--- src/rtl/gg_mb_parse_sequencer_if.sv ---
// Bitstream word stream between the word source and the MB parse sequencer.
// Ports: s_data (first bit at MSB), s_valid, s_last, s_ready; master = source.
interface gg_mb_parse_sequencer_if #(
   parameter int WID = 32
);
   logic [WID-1:0] s_data;
   logic           s_valid;
   logic           s_last;
   logic           s_ready;

   modport master (
      output s_data, s_valid, s_last,
      input  s_ready
   );

   modport slave (
      input  s_data, s_valid, s_last,
      output s_ready
   );
endinterface

--- src/rtl/gg_mb_parse_sequencer.sv ---
// Slice controller for the MB parse lattice: 2-word buffer, lookahead pad,
// mb_start injection, mb_end counting, underrun/timeout flags, flush to s_last.
// Ports: clk/reset, start/num_mb control, busy/done/err_*/mb_count status,
//   s (word stream slave), lat_* lattice drive, lat_mb_end lattice feedback.
module gg_mb_parse_sequencer #(
   parameter int WID           = 32,
   parameter int TIMEOUT_WORDS = 128
) (
   input  logic                   clk,
   input  logic                   reset,
   input  logic                   start,
   input  logic [15:0]            num_mb,
   output logic                   busy,
   output logic                   done,
   output logic                   err_underrun,
   output logic                   err_timeout,
   output logic [15:0]            mb_count,
   gg_mb_parse_sequencer_if.slave s,
   output logic                   lat_reset,
   output logic                   lat_en,
   output logic [WID-1:0]         lat_bits,
   output logic [31:0]            lat_pad,
   output logic [WID-1:0]         lat_mb_start,
   input  logic [WID-1:0]         lat_mb_end
);

   localparam int TW_W = $clog2(TIMEOUT_WORDS + 1);
   localparam int KW   = $clog2(WID + 1);

   typedef enum logic [1:0] {IDLE, FILL, RUN, FLUSH} state_t;

   state_t          state, state_n;
   logic [WID-1:0]  cur_d, nxt_d;
   logic            cur_l, nxt_l, cur_v, nxt_v;
   logic [15:0]     rem;
   logic            first;
   logic [TW_W-1:0] tcnt, tcnt_n;
   logic [KW-1:0]   k_raw;
   logic [15:0]     k;
   logic            step, pop, acc, last_held;
   logic            set_under, set_tmo;

   always_comb begin
      k_raw = '0;
      for (int i = 0; i < WID; i++)
         k_raw = k_raw + KW'(lat_mb_end[i]);
   end

   // mb_end flags past the slice's final MB are clipped away
   assign k      = (16'(k_raw) > rem) ? rem : 16'(k_raw);
   assign tcnt_n = (k != 16'd0) ? '0 : tcnt + 1'b1;

   assign step = (state == RUN) & cur_v & (nxt_v | cur_l);
   // FLUSH discards one buffered word per cycle
   assign pop  = step | ((state == FLUSH) & cur_v);

   // Once the slice's last word is buffered, words after it belong
   // to the next slice and must stay upstream.
   assign last_held = (cur_v & cur_l) | (nxt_v & nxt_l);
   assign s.s_ready = (state != IDLE) & ~last_held & (~nxt_v | pop);
   assign acc       = s.s_valid & s.s_ready;

   always_comb begin
      state_n   = state;
      set_under = 1'b0;
      set_tmo   = 1'b0;
      unique case (state)
         IDLE:  if (start) state_n = FILL;
         FILL:  if (cur_v & (nxt_v | cur_l)) state_n = RUN;
         RUN: begin
            if (step) begin
               if (rem == k) begin
                  state_n = cur_l ? IDLE : FLUSH;
               end else if (cur_l) begin
                  set_under = 1'b1;
                  state_n   = IDLE;
               end else if (tcnt_n == TW_W'(TIMEOUT_WORDS)) begin
                  set_tmo = 1'b1;
                  state_n = FLUSH;
               end
            end
         end
         FLUSH: if (pop & cur_l) state_n = IDLE;
         default: state_n = IDLE;
      endcase
   end

   assign busy         = (state != IDLE);
   assign lat_reset    = (state == IDLE) | (state == FLUSH);
   assign lat_en       = step;
   assign lat_bits     = step ? cur_d : '0;
   assign lat_pad      = (step & ~cur_l) ? nxt_d[WID-1 -: 32] : 32'd0;
   assign lat_mb_start = (step & first) ? {1'b1, {(WID-1){1'b0}}} : '0;

   always_ff @(posedge clk) begin
      if (reset) begin
         state        <= IDLE;
         cur_v        <= 1'b0;
         nxt_v        <= 1'b0;
         rem          <= '0;
         first        <= 1'b0;
         tcnt         <= '0;
         mb_count     <= '0;
         err_underrun <= 1'b0;
         err_timeout  <= 1'b0;
         done         <= 1'b0;
      end else begin
         state <= state_n;
         done  <= (state != IDLE) & (state_n == IDLE);
         if ((state == IDLE) & start) begin
            rem          <= (num_mb == 16'd0) ? 16'd1 : num_mb;
            mb_count     <= '0;
            err_underrun <= 1'b0;
            err_timeout  <= 1'b0;
            first        <= 1'b1;
            tcnt         <= '0;
         end
         if (step) begin
            first    <= 1'b0;
            rem      <= rem - k;
            mb_count <= mb_count + k;
            tcnt     <= tcnt_n;
         end
         if (set_under) err_underrun <= 1'b1;
         if (set_tmo)   err_timeout  <= 1'b1;
         if (pop) begin
            cur_d <= nxt_d;
            cur_l <= nxt_l;
            cur_v <= nxt_v;
            nxt_v <= 1'b0;
            if (acc) begin
               if (nxt_v) begin
                  nxt_d <= s.s_data;
                  nxt_l <= s.s_last;
                  nxt_v <= 1'b1;
               end else begin
                  cur_d <= s.s_data;
                  cur_l <= s.s_last;
                  cur_v <= 1'b1;
               end
            end
         end else if (acc) begin
            if (cur_v) begin
               nxt_d <= s.s_data;
               nxt_l <= s.s_last;
               nxt_v <= 1'b1;
            end else begin
               cur_d <= s.s_data;
               cur_l <= s.s_last;
               cur_v <= 1'b1;
            end
         end
      end
   end

endmodule

--- src/flat_wrapper.sv ---
// flat-port wrapper written by rule: the top's interface ports become plain ports
module gg_mb_parse_sequencer_flat 
#(
   parameter int WID           = 32,
   parameter int TIMEOUT_WORDS = 128
)
  (clk, reset, start, num_mb, busy, done, err_underrun, err_timeout, mb_count, lat_reset, lat_en, lat_bits, lat_pad, lat_mb_start, lat_mb_end, s_s_data, s_s_valid, s_s_last, s_s_ready);
  gg_mb_parse_sequencer_if #(.WID(WID)) s_i ();
  input  logic clk;
  input  logic reset;
  input  logic start;
  input  logic [15:0] num_mb;
  output logic busy;
  output logic done;
  output logic err_underrun;
  output logic err_timeout;
  output logic [15:0] mb_count;
  output logic lat_reset;
  output logic lat_en;
  output logic [WID-1:0] lat_bits;
  output logic [31:0] lat_pad;
  output logic [WID-1:0] lat_mb_start;
  input  logic [WID-1:0] lat_mb_end;
  input wire logic [$bits(s_i.s_data)-1:0] s_s_data;
  input wire logic [$bits(s_i.s_valid)-1:0] s_s_valid;
  input wire logic [$bits(s_i.s_last)-1:0] s_s_last;
  output wire logic [$bits(s_i.s_ready)-1:0] s_s_ready;
  assign s_i.s_data = s_s_data;
  assign s_i.s_valid = s_s_valid;
  assign s_i.s_last = s_s_last;
  assign s_s_ready = s_i.s_ready;
  gg_mb_parse_sequencer #(.WID(WID), .TIMEOUT_WORDS(TIMEOUT_WORDS)) u_core (.clk(clk), .reset(reset), .start(start), .num_mb(num_mb), .busy(busy), .done(done), .err_underrun(err_underrun), .err_timeout(err_timeout), .mb_count(mb_count), .s(s_i), .lat_reset(lat_reset), .lat_en(lat_en), .lat_bits(lat_bits), .lat_pad(lat_pad), .lat_mb_start(lat_mb_start), .lat_mb_end(lat_mb_end));
endmodule
--- config.mk ---
export PLATFORM = asap7
export DESIGN_NAME = gg_mb_parse_sequencer_flat
export DESIGN_NICKNAME = d
export VERILOG_FILES = /design/src/rtl/gg_mb_parse_sequencer_if.sv /design/src/rtl/gg_mb_parse_sequencer.sv /design/src/flat_wrapper.sv
export SDC_FILE = /design/constraint.sdc
export NUM_CORES = 1
export LEC_CHECK = 0
export BUFFER_PORTS_ARGS = -buffer_cell BUFx2_ASAP7_75t_R
export CORE_MARGIN = 1
export CORE_UTILIZATION = 50
export CORNER = TC
export DETAILED_ROUTE_END_ITERATION = 10
export PLACE_DENSITY = 0.79
export SLEW_MARGIN = 30
export SYNTH_ARGS = -nofsm -noshare
export SYNTH_HDL_FRONTEND = slang
export SYNTH_SLANG_ARGS = --single-unit
--- constraint.sdc ---
# times in ps, capacitances in fF
create_clock -name clk -period 1290 [get_ports clk]
set_input_delay 64.5 -clock clk [delete_from_list [all_inputs] [get_ports clk]]
set_output_delay 64.5 -clock clk [all_outputs]
set_load 1 [all_outputs]
==> reports/results.ini, run 1 <==
[outcome]
outcome = finished, final reports clean

[logic_synthesis]
synthCells = 910
syn_area_um2 = 109.8
ys_warn_count = 1
ys_seq_elements = 114
async_flop_share_pct = 0
synth_cell_types = 42
yosysSeqAreaShare_pct = 30.27
synth-main-ff-cell = DFFHQNx1
syn_avg_cell_area_um2 = 0.1207

[floorplan]
core-area_um2 = 214.9
fp.dieH_um = 16.82
start_util_pct = 51.09
top_level_ports = 204
die_w_um = 16.82
rows = 54
fp.dieArea_um2 = 282.9

[routing]
vias = 8294
drc = 0
wl_per_cell_um = 1.927
dr.pass1.iters = 4
wl_m4_um = 226
antenna_left = 0
dr_wl_m3_um = 1099
avgViaCountPerCell = 6.976
wl_m2_um = 845
wl_um = 2291
drtIter0Drc = 192

[power_and_ir_drop]
p_per_area_nw_per_um2 = 6434
vdd_drop_max_uv = 5381
leakage_uw = 0.1146

[clocking]
clk_path_buf_depth = 2
cts.clk_slew.worst_paths_ps = 17
root_buffer = BUFx4
postCtsResizedCells = 0
insertion_delay_ps = 83
cts_buffers = 17
cts_tree = done
cts_max_level = 4
cts_sinks = 114

[run]
maxCapViolCount = 0

[global_route]
track_usage_pct = 9.826
grt_max_degree = 67
grt_pass1_wl_um = 3679
overflow = 0
grt_pass1_vias = 7850

[critical_path]
cp.required_ps = 1352
start_kind = primary input
crit_slowest_cell = FAx1
cp.arrival_ps = 1080
crit_path_end_kind = flip-flop
crit_top_cell = FAx1
cp_max_fo = 14
cpPeakStageDelay_ps = 104
worstSetupPathType = in -> reg
rr_worst_depth = 12

[finish]
drive_gt1_share_pct = 37.74
stdcell_count = 1189
syn_to_final_growth_pct = 17.70
diodes = 0
utilization_pct = 60.13
nets = 1178

[timing]
period_share_pct = 78.93
rsz0062_at_grt = no
tightest_slew_ps = 219.8
setup_tns_ps = 0
hold_violations = 0
final-setup-viol-count = 0
fin_worst_skew_ps = 5.814
max_freq_mhz = 982.1
drv_slew = 0
maxSlewHeadroom_pct = 31.30
holdWs_ps = 4.431
min_period_ps = 1018

[worst_hold_path]
worstHoldPathCells = 2
holdCritPathClass = in -> reg

[placement]
dp_cells = 1141
dp_hpwl_um = 1673
numPortBuffers = 172
gp_congestion = 0.5702

-- Yosys cell counts (all sizes together) (13+ instances only) --
library cell | number | area, um2
AO21 | 65 | 5.686
AND3 | 18 | 1.575
FA | 25 | 5.103
DFFHQN | 114 | 33.24
MAJ | 13 | 1.735
OR3 | 35 | 3.062
INV | 106 | 4.651
OA21 | 39 | 3.980
AND2 | 24 | 2.100
XNOR2 | 21 | 3.368
AOI21 | 53 | 6.182
NAND2 | 59 | 5.220
NOR2 | 115 | 10.06
BUF | 85 | 6.430
OA211 | 52 | 6.065
-- placed cells by master (no fill, tap or decap), drive strengths merged --
master   count
AND5         6
AO222        1
OA222        2
XOR2         5
OR3         35
OR2         12
OA21        39
DFFHQN     114
OA33         1
OAI21        9
MAJ         13
AO21        65
CKINVDC      4
OR4         11
AND2        24
XNOR2       21
OR5          4
AO22         1
AO32         8
AO211        3
BUF        214
NOR3         6
AO31         1
AO221        7
INV        114
AND3        18
NAND2       59
OA211       52
TIELO       31
AND4         5
NOR2       115
AOI21       53
FA          25
AOI211       3
-- worst paths after layout --
kind | startpoint | slack [ps] | endpoint
min | s_s_data[6] | 4 | u_core.nxt_d[6]
min reg2reg | u_core.cur_d[22] | 55 | u_core.cur_d[22]
max reg2reg | u_core.rem[8] | 729 | u_core.mb_count[15]
max | lat_mb_end[0] | 272 | u_core.mb_count[15]
-- layout make-up --
cell class                 count  area [um2]
multi-input combinational    604       65.48
tap                          108       3.149
sequential                   114       33.24
clock inverter                12       2.143
tie                           31       1.356
clock buffer                  20       4.359
inverter                     106       4.651
fill                        1195       85.69
timing repair buffer         194       14.87
-- sequential cells by signal, summed over array words and instances (netlist names) --
signal and flops:
u_core.cur_d 32, u_core.state 2, u_core.cur_l 1, u_core.tcnt 8, u_core.err_timeout 1, u_core.mb_count 16, u_core.err_underrun 1, u_core.nxt_v 1
u_core.first 1, u_core.done 1, u_core.nxt_d 32, u_core.nxt_l 1, u_core.cur_v 1, u_core.rem 16
-- critical path, delay by kind of cell --
family | cells | cell delay (ps)
xor gates and xnor gates | 2 | 81
adders and majority gates | 9 | 482
buffers and inverters | 7 | 147
AOI/OAI and AO/OA | 5 | 179
and+or+nand+nor | 3 | 120
-- repair_timing --
action | CTS | global route
endpoints found under the hold margin | 0 | 12
hold buffers | 0 | 12
setup buffers | 0 | 0
setup endpoints to repair | 0 | 0
-- power by group --
| part | switching, uW | internal [uW] | leakage (uW) | total (uW) |
|---|---|---|---|---|
| Sequential | 29.1 | 154 | 0.0256 | 183 |
| Combinational | 251 | 266 | 0.0808 | 517 |
| Clock | 54.6 | 77.1 | 0.00825 | 132 |
| Total | 335 | 497 | 0.115 | 832 |
-- per-layer routing --
metal / track usage (%) / vias up / share of wire (%)
M1: - / 3268 / -
M2: 21.77 / 4386 / 37
M3: 19.26 / 498 / 48
M4: 3.379 / 142 / 9.9
M5: 3.659 / 0 / 5.2
M6: 0 / 0 / 0
M7: 0 / - / 0
-- per-stage QoR --
| step | setup WS (ps) | instance area (um2) | power (uW) |
|---|---|---|---|
| floorplan | 218.9 | 111.1 | 655.3 |
| finish | 271.8 | 129.3 | 831.7 |
| global route | 226.7 | 129.3 | 858.3 |
| detailed placement | 186.3 | 120.9 | 700.2 |
| global placement | 208.4 | 120.9 | 695.0 |
| CTS | 272.0 | 127.4 | 830.4 |
-- logic make-up (layout without fill, tap and decap cells) --
kind of cell	count (synthesis)	after routing	synth area share (%)
xor+xnor	26	26	3.797
compound gates	245	245	24.76
other cells	1	31	0.03983
buf+inv	191	332	10.09
flops	114	114	30.27
simple gates	295	295	24.81
fa+ha+maj	38	38	6.227
Power figures use the tool's default switching activity.
==> run 2: changes to the inputs <==
- PLACE_DENSITY: 0.79 -> 0.82
- clock period: 1290 -> 870 ps (I/O delays scaled with it)
==> run 2 against run 1 <==
The flow now finishes with violations (negative setup slack). Global-route usage is 0.57 points higher. Wire length grew 8.8%. Utilization is 5.5 points higher. Combinational power up 110%. Final area is 9.2% higher. Clock power is 46% higher. Sequential cell count unchanged. Sequential power grew 49%. Power up 89%. Register-to-register slack got worse by 400 ps. Die area unchanged. Critical path depth up 3. Largest power group unchanged.
==> reports/results.ini, run 2 (synthesized netlist as in run 1, its figures left out) <==
[outcome]
outcome = complete, but fails checks
violations = negative setup slack

[clocking]
cts_max_level = 4
cts_sinks = 114
cts_buffers = 17
cts_tree = done
insertion_delay_ps = 83
cts.clk_slew.worst_paths_ps = 15
clk_path_buf_depth = 2
root_buffer = BUFx4

[global_route]
grt_pass1_wl_um = 3890
grt_max_degree = 67
overflow = 0
track_usage_pct = 10.40
grt_pass1_vias = 8500

[power_and_ir_drop]
vdd_drop_max_uv = 7901
comb_power_share_pct = 70.4
power_frac_clock_pct = 12.3
p_per_area_nw_per_um2 = 11150
p_seq_share_pct = 17.3
p_switching_uw = 571.9
internal_power_uw = 1002
leakage_uw = 0.1317
p_sw_share_pct = 36.34
finalPower_uw = 1574

[finish]
final_common_cell = BUFx2
layout_common_cells = BUFx2, NOR2x1, DFFHQNx1
drive_gt1_share_pct = 45.63
largestRegisters = u_core.cur_d: 32 flops, u_core.nxt_d: 32 flops
nFillCells = 1092
multiInputGateArea_um2 = 66.79
diodes = 0
nets = 1311
regArea_um2 = 33.24
syn_to_final_growth_pct = 28.54
stdcell_count = 1322

[critical_path]
cp.arrival_ps = 989
cpPeakStageDelay_ps = 60
critPathLaunch = lat_mb_end[1]
crit_slowest_cell = FAx1
rr_startpoint = u_core.rem[8]
crit_top_cell = FAx1
rr_worst_depth = 15
cp_max_fo = 4
worstSetupPathType = in -> reg
crit_path_end_kind = flip-flop
start_kind = primary input
cp.required_ps = 935

[timing]
maxSlewHeadroom_pct = 24.27
drv_slew = 0
period_share_pct = 106.3
rsz0062_at_grt = yes
fin_worst_skew_ps = 5.881
setup_tns_ps = -927.9
max_freq_mhz = 1082
holdWs_ps = 3.967
tightest_slew_ps = 242.3
hold_violations = 0
timing.final.ws_setup_ps = -54.62
min_period_ps = 924.6
final-setup-viol-count = 32

[placement]
post-place-ws_ps = -180.2
numPortBuffers = 172
dp_cells = 1199
dp_hpwl_um = 1723
gp_congestion = 0.5737

[worst_hold_path]
min_from = num_mb[11]
holdCritPathClass = in -> reg
worstHoldPathCells = 3

[routing]
wl_per_cell_um = 1.886
drc = 0
dr.pass1.iters = 4
antenna_left = 0
avgViaCountPerCell = 6.810
drtIter0Drc = 219
vias = 9003
wl_um = 2493

[run]
maxCapViolCount = 0

[floorplan]
start_util_pct = 51.09
top_level_ports = 204
fp.dieH_um = 16.82
die_w_um = 16.82
core-area_um2 = 214.9
rows = 54
fp.dieArea_um2 = 282.9

-- run 2: repair_timing --
item / CTS / global route
gates cloned: 1 / 0
setup endpoints to repair: 35 / 37
setup buffers: 16 / 4
pin swaps: 27 / 16
hold buffers: 46 / 22
gates resized for setup: 25 / 6
endpoints found under the hold margin: 36 / 22
-- run 2: power by group through the flow --
stage | registers, uW | clock network [uW] | logic [uW]
5_1_grt | 275 | 199 | 1150
6_report | 273 | 193 | 1110
4_1_cts | 272 | 194 | 1060
3_3_place_gp | 276 | 0 | 953
2_1_floorplan | 270 | 0 | 718
3_5_place_dp | 277 | 0 | 963
-- run 2: final timing paths --
| path | end | slack [ps] |
|---|---|---|
| setup / recovery | u_core.mb_count[6] | -55 |
| hold / removal | u_core.rem[11] | 4 |
| hold reg to reg | u_core.cur_d[4] | 55 |
| setup reg to reg | u_core.mb_count[6] | 327 |
-- run 2: layout make-up --
cell class                      instances  share of cell area, %
Clock buffer                           21                  3.202
Tie cell                               31                 0.9605
Inverter                              106                  3.326
Timing Repair Buffer                  326                  18.51
Tap cell                              108                  2.231
Multi-Input combinational cell        605                  47.31
Clock inverter                         11                 0.9089
Sequential cell                       114                  23.55
-- run 2: critical path: cells and delay by family --
| kind | cells | cell delay (ps) |
|---|---|---|
| simple gates | 1 | 36 |
| xor+xnor | 1 | 35 |
| buf+inv | 9 | 165 |
| compound gates | 5 | 125 |
| fa+ha+maj | 13 | 581 |
-- run 2: metal layers --
layer | track usage (%) | wire (um)
M7 | 0 | 0
M6 | 0 | 0
M5 | 3.428 | 110
M4 | 3.351 | 263
M3 | 21.63 | 1260
M2 | 22.12 | 858
-- run 2: stage by stage --
step	utilization, %	cell area [um2]
floorplan	-	111.7
global placement	58.86	126.5
detailed placement	58.87	126.5
CTS	64.52	138.7
global route	65.68	141.2
finish	65.68	141.2
==> run 3: changes to the inputs <==
- ABC_AREA: unset -> 1
- PLACE_DENSITY: 0.82 -> 0.78
- clock period: 870 -> 1100 ps (I/O delays scaled with it)
==> run 3 against run 2 <==
Clock skew up 1.3 ps. The flow now finishes without violations. Power down 34%. Critical path depth up 2. Clock-buffer cell count down 3. Synthesized area up 6.9%. Sequential share of layout area up 0.54 points. Sequential cell count unchanged.
==> reports/results.ini, run 3 <==
[clocking]
cts_sinks = 114
cts.clk_slew.worst_paths_ps = 17
cts_max_level = 4
cts_buffers = 17
insertion_delay_ps = 86
cts_tree = done
root_buffer = BUFx4
clk_path_buf_depth = 2

[logic_synthesis]
yosys.area.top_type_share_pct = 28.32
ys_warn_count = 1
syn_area_um2 = 117.4
yosysSeqAreaShare_pct = 28.32
netlist_top_cells_count = INVx1, NOR2x1, DFFHQNx1, AO21x1, BUFx2
ys_seq_elements = 114
synthTopCellsByArea = DFFHQNx1, NOR2x1, AO21x1
synth-main-ff-cell = DFFHQNx1
syn_avg_cell_area_um2 = 0.1135
yosysMostFrequentCell = INVx1
synthCells = 1034
yosysTopAreaCell = DFFHQNx1
async_flop_share_pct = 0
synth_cell_types = 39

[critical_path]
cp.depth = 31
cp_max_fo = 10
rr_worst_depth = 14
reg2reg_to = u_core.cur_d[18]
cp_top_family = adder cells
crit_buf_inv = 8
crit_path_end_kind = flip-flop
cpPeakStageDelay_ps = 75
cp.arrival_ps = 1070
critPathLaunch = lat_mb_end[1]
start_kind = primary input
crit_top_cell = FAx1
worstSetupPathType = in -> reg
endpoint = u_core.mb_count[6]
r2r_slack_ps = 367
cp.required_ps = 1167
crit_slowest_cell = FAx1
rr_startpoint = u_core.cur_v

[global_route]
overflow = 0
grt_pass1_wl_um = 3872
track_usage_pct = 9.709
grt_pass1_vias = 8424
grt_max_degree = 38

[floorplan]
fp.dieArea_um2 = 300.1
top_level_ports = 204
rows = 56
start_util_pct = 50.81
die_w_um = 17.32
fp.dieH_um = 17.32
core-area_um2 = 231.1

[placement]
post-place-ws_ps = 3.211
numPortBuffers = 172
gp_congestion = 0.5470
dp_hpwl_um = 1805

[run]
maxCapViolCount = 0

[finish]
final_common_cell = BUFx2
diodes = 0
layout_common_cells = BUFx2, INVx1, NOR2x1
nets = 1317
nFillCells = 1261
utilization_pct = 59.71
drive_gt1_share_pct = 31.07
largestRegisters = u_core.cur_d: 32 flops, u_core.nxt_d: 32 flops
syn_to_final_growth_pct = 17.52

[power_and_ir_drop]
vdd_drop_max_uv = 4513
p_per_area_nw_per_um2 = 7579
finalPower_uw = 1046
leakage_uw = 0.1207

[timing]
drv_slew = 0
hold_violations = 0
final-setup-viol-count = 0
min_period_ps = 1003
timing.final.ws_setup_ps = 97.08
rsz0062_at_grt = no
tightest_slew_ps = 201.3
period_share_pct = 91.17
max_freq_mhz = 997.1
setup_tns_ps = 0
maxSlewHeadroom_pct = 37.10
fin_worst_skew_ps = 7.208

[routing]
wl_per_cell_um = 1.792
wl_um = 2387
antenna_left = 0
drc = 0
vias = 8679
dr.pass1.iters = 4
avgViaCountPerCell = 6.516
drtIter0Drc = 155

[worst_hold_path]
holdCritPathClass = in -> reg
worstHoldPathCells = 3

[outcome]
outcome = finished, final reports clean

[run 3: changes by cell type after synthesis, sizes merged, moves of 19 or more]
cell	before	now
OA211	52	3
INV	106	182
OAI21	9	56
AND2	24	61
AO21	65	111
XNOR2	21	2
OR3	35	8
NOR2	115	141
[run 3: cell type report]
type,count,area (um2),area share (%)
tie,31,1.356,0.9828
clock inverter,14,2.901,2.103
multi-input combinational,662,70.48,51.08
inverter,182,8.106,5.875
timing repair buffer,199,14.81,10.74
clock buffer,18,3.805,2.758
sequential,114,33.24,24.09
tap,112,3.266,2.367
[run 3: cells by family (layout without fill, tap and decap cells)]
kind of cell,Yosys count,after routing,synth area share (%)
flops,114,114,28.32
compound gates,278,278,24.98
fa+ha+maj,26,26,4.459
buf+inv,257,413,11.61
xor+xnor,23,23,3.154
simple gates,335,335,27.45
other cells,1,31,0.03726
[run 3: worst min-delay path by stage]
stage | slack, ps | start | endpoint
floorplan | 52 | u_core.cur_d[10] | u_core.cur_d[10]
global placement | 53 | u_core.cur_d[20] | u_core.cur_d[20]
detailed placement | 53 | u_core.cur_d[16] | u_core.cur_d[16]
CTS | 0.3 | num_mb[15] | u_core.rem[15]
global route | 1 | s_s_last | u_core.nxt_l
finish | 6 | s_s_last | u_core.nxt_l
[run 3: what timing repair did]
action	4_1_cts	5_1_grt
hold buffers	12	2
resized for setup	0	0
hold endpoints to repair	19	2
setup buffers	0	0
[run 3: routing by layer]
| metal | routed length (um) | vias up | GRT usage (%) | share of wire (%) |
|---|---|---|---|---|
| M5 | 93 | 2 | 2.550 | 3.9 |
| M1 | - | 3504 | - | - |
| M3 | 1141 | 500 | 19.45 | 48 |
| M2 | 911 | 4564 | 22.11 | 38 |
| M7 | 0 | - | 0 | 0 |
| M6 | 0 | 0 | 0 | 0 |
| M4 | 239 | 109 | 3.347 | 10 |
[run 3: worst register-to-register path: stages, from the launching register on]
cell      delay [ps]
DFFHQNx1          63
INVx2             26
AO21x1            36
AND2x2            28
BUFx3             64
AO21x1            53
AO21x1            24
OA211x2           28
AND2x2            32
AO21x1           100
INVx1            110
BUFx3             69
AO21x1            46
AO21x1            25
OAI21x1            9
[run 3: report_power, final]
group | switching, uW | internal, uW
registers | 19.5 | 164
clock network | 68.0 | 81.9
logic | 438 | 274
total | 525 | 520
[run 3: metrics by stage]
stage	cells	instance area [um2]	hold slack [ps]
after floorplan	1064	118.7	51.99
after global placement	1284	129.9	52.94
after detailed placement	1284	130.0	53.45
after CTS	1328	137.5	0.3067
after global routing	1332	138.0	1.218
final	1332	138.0	5.836
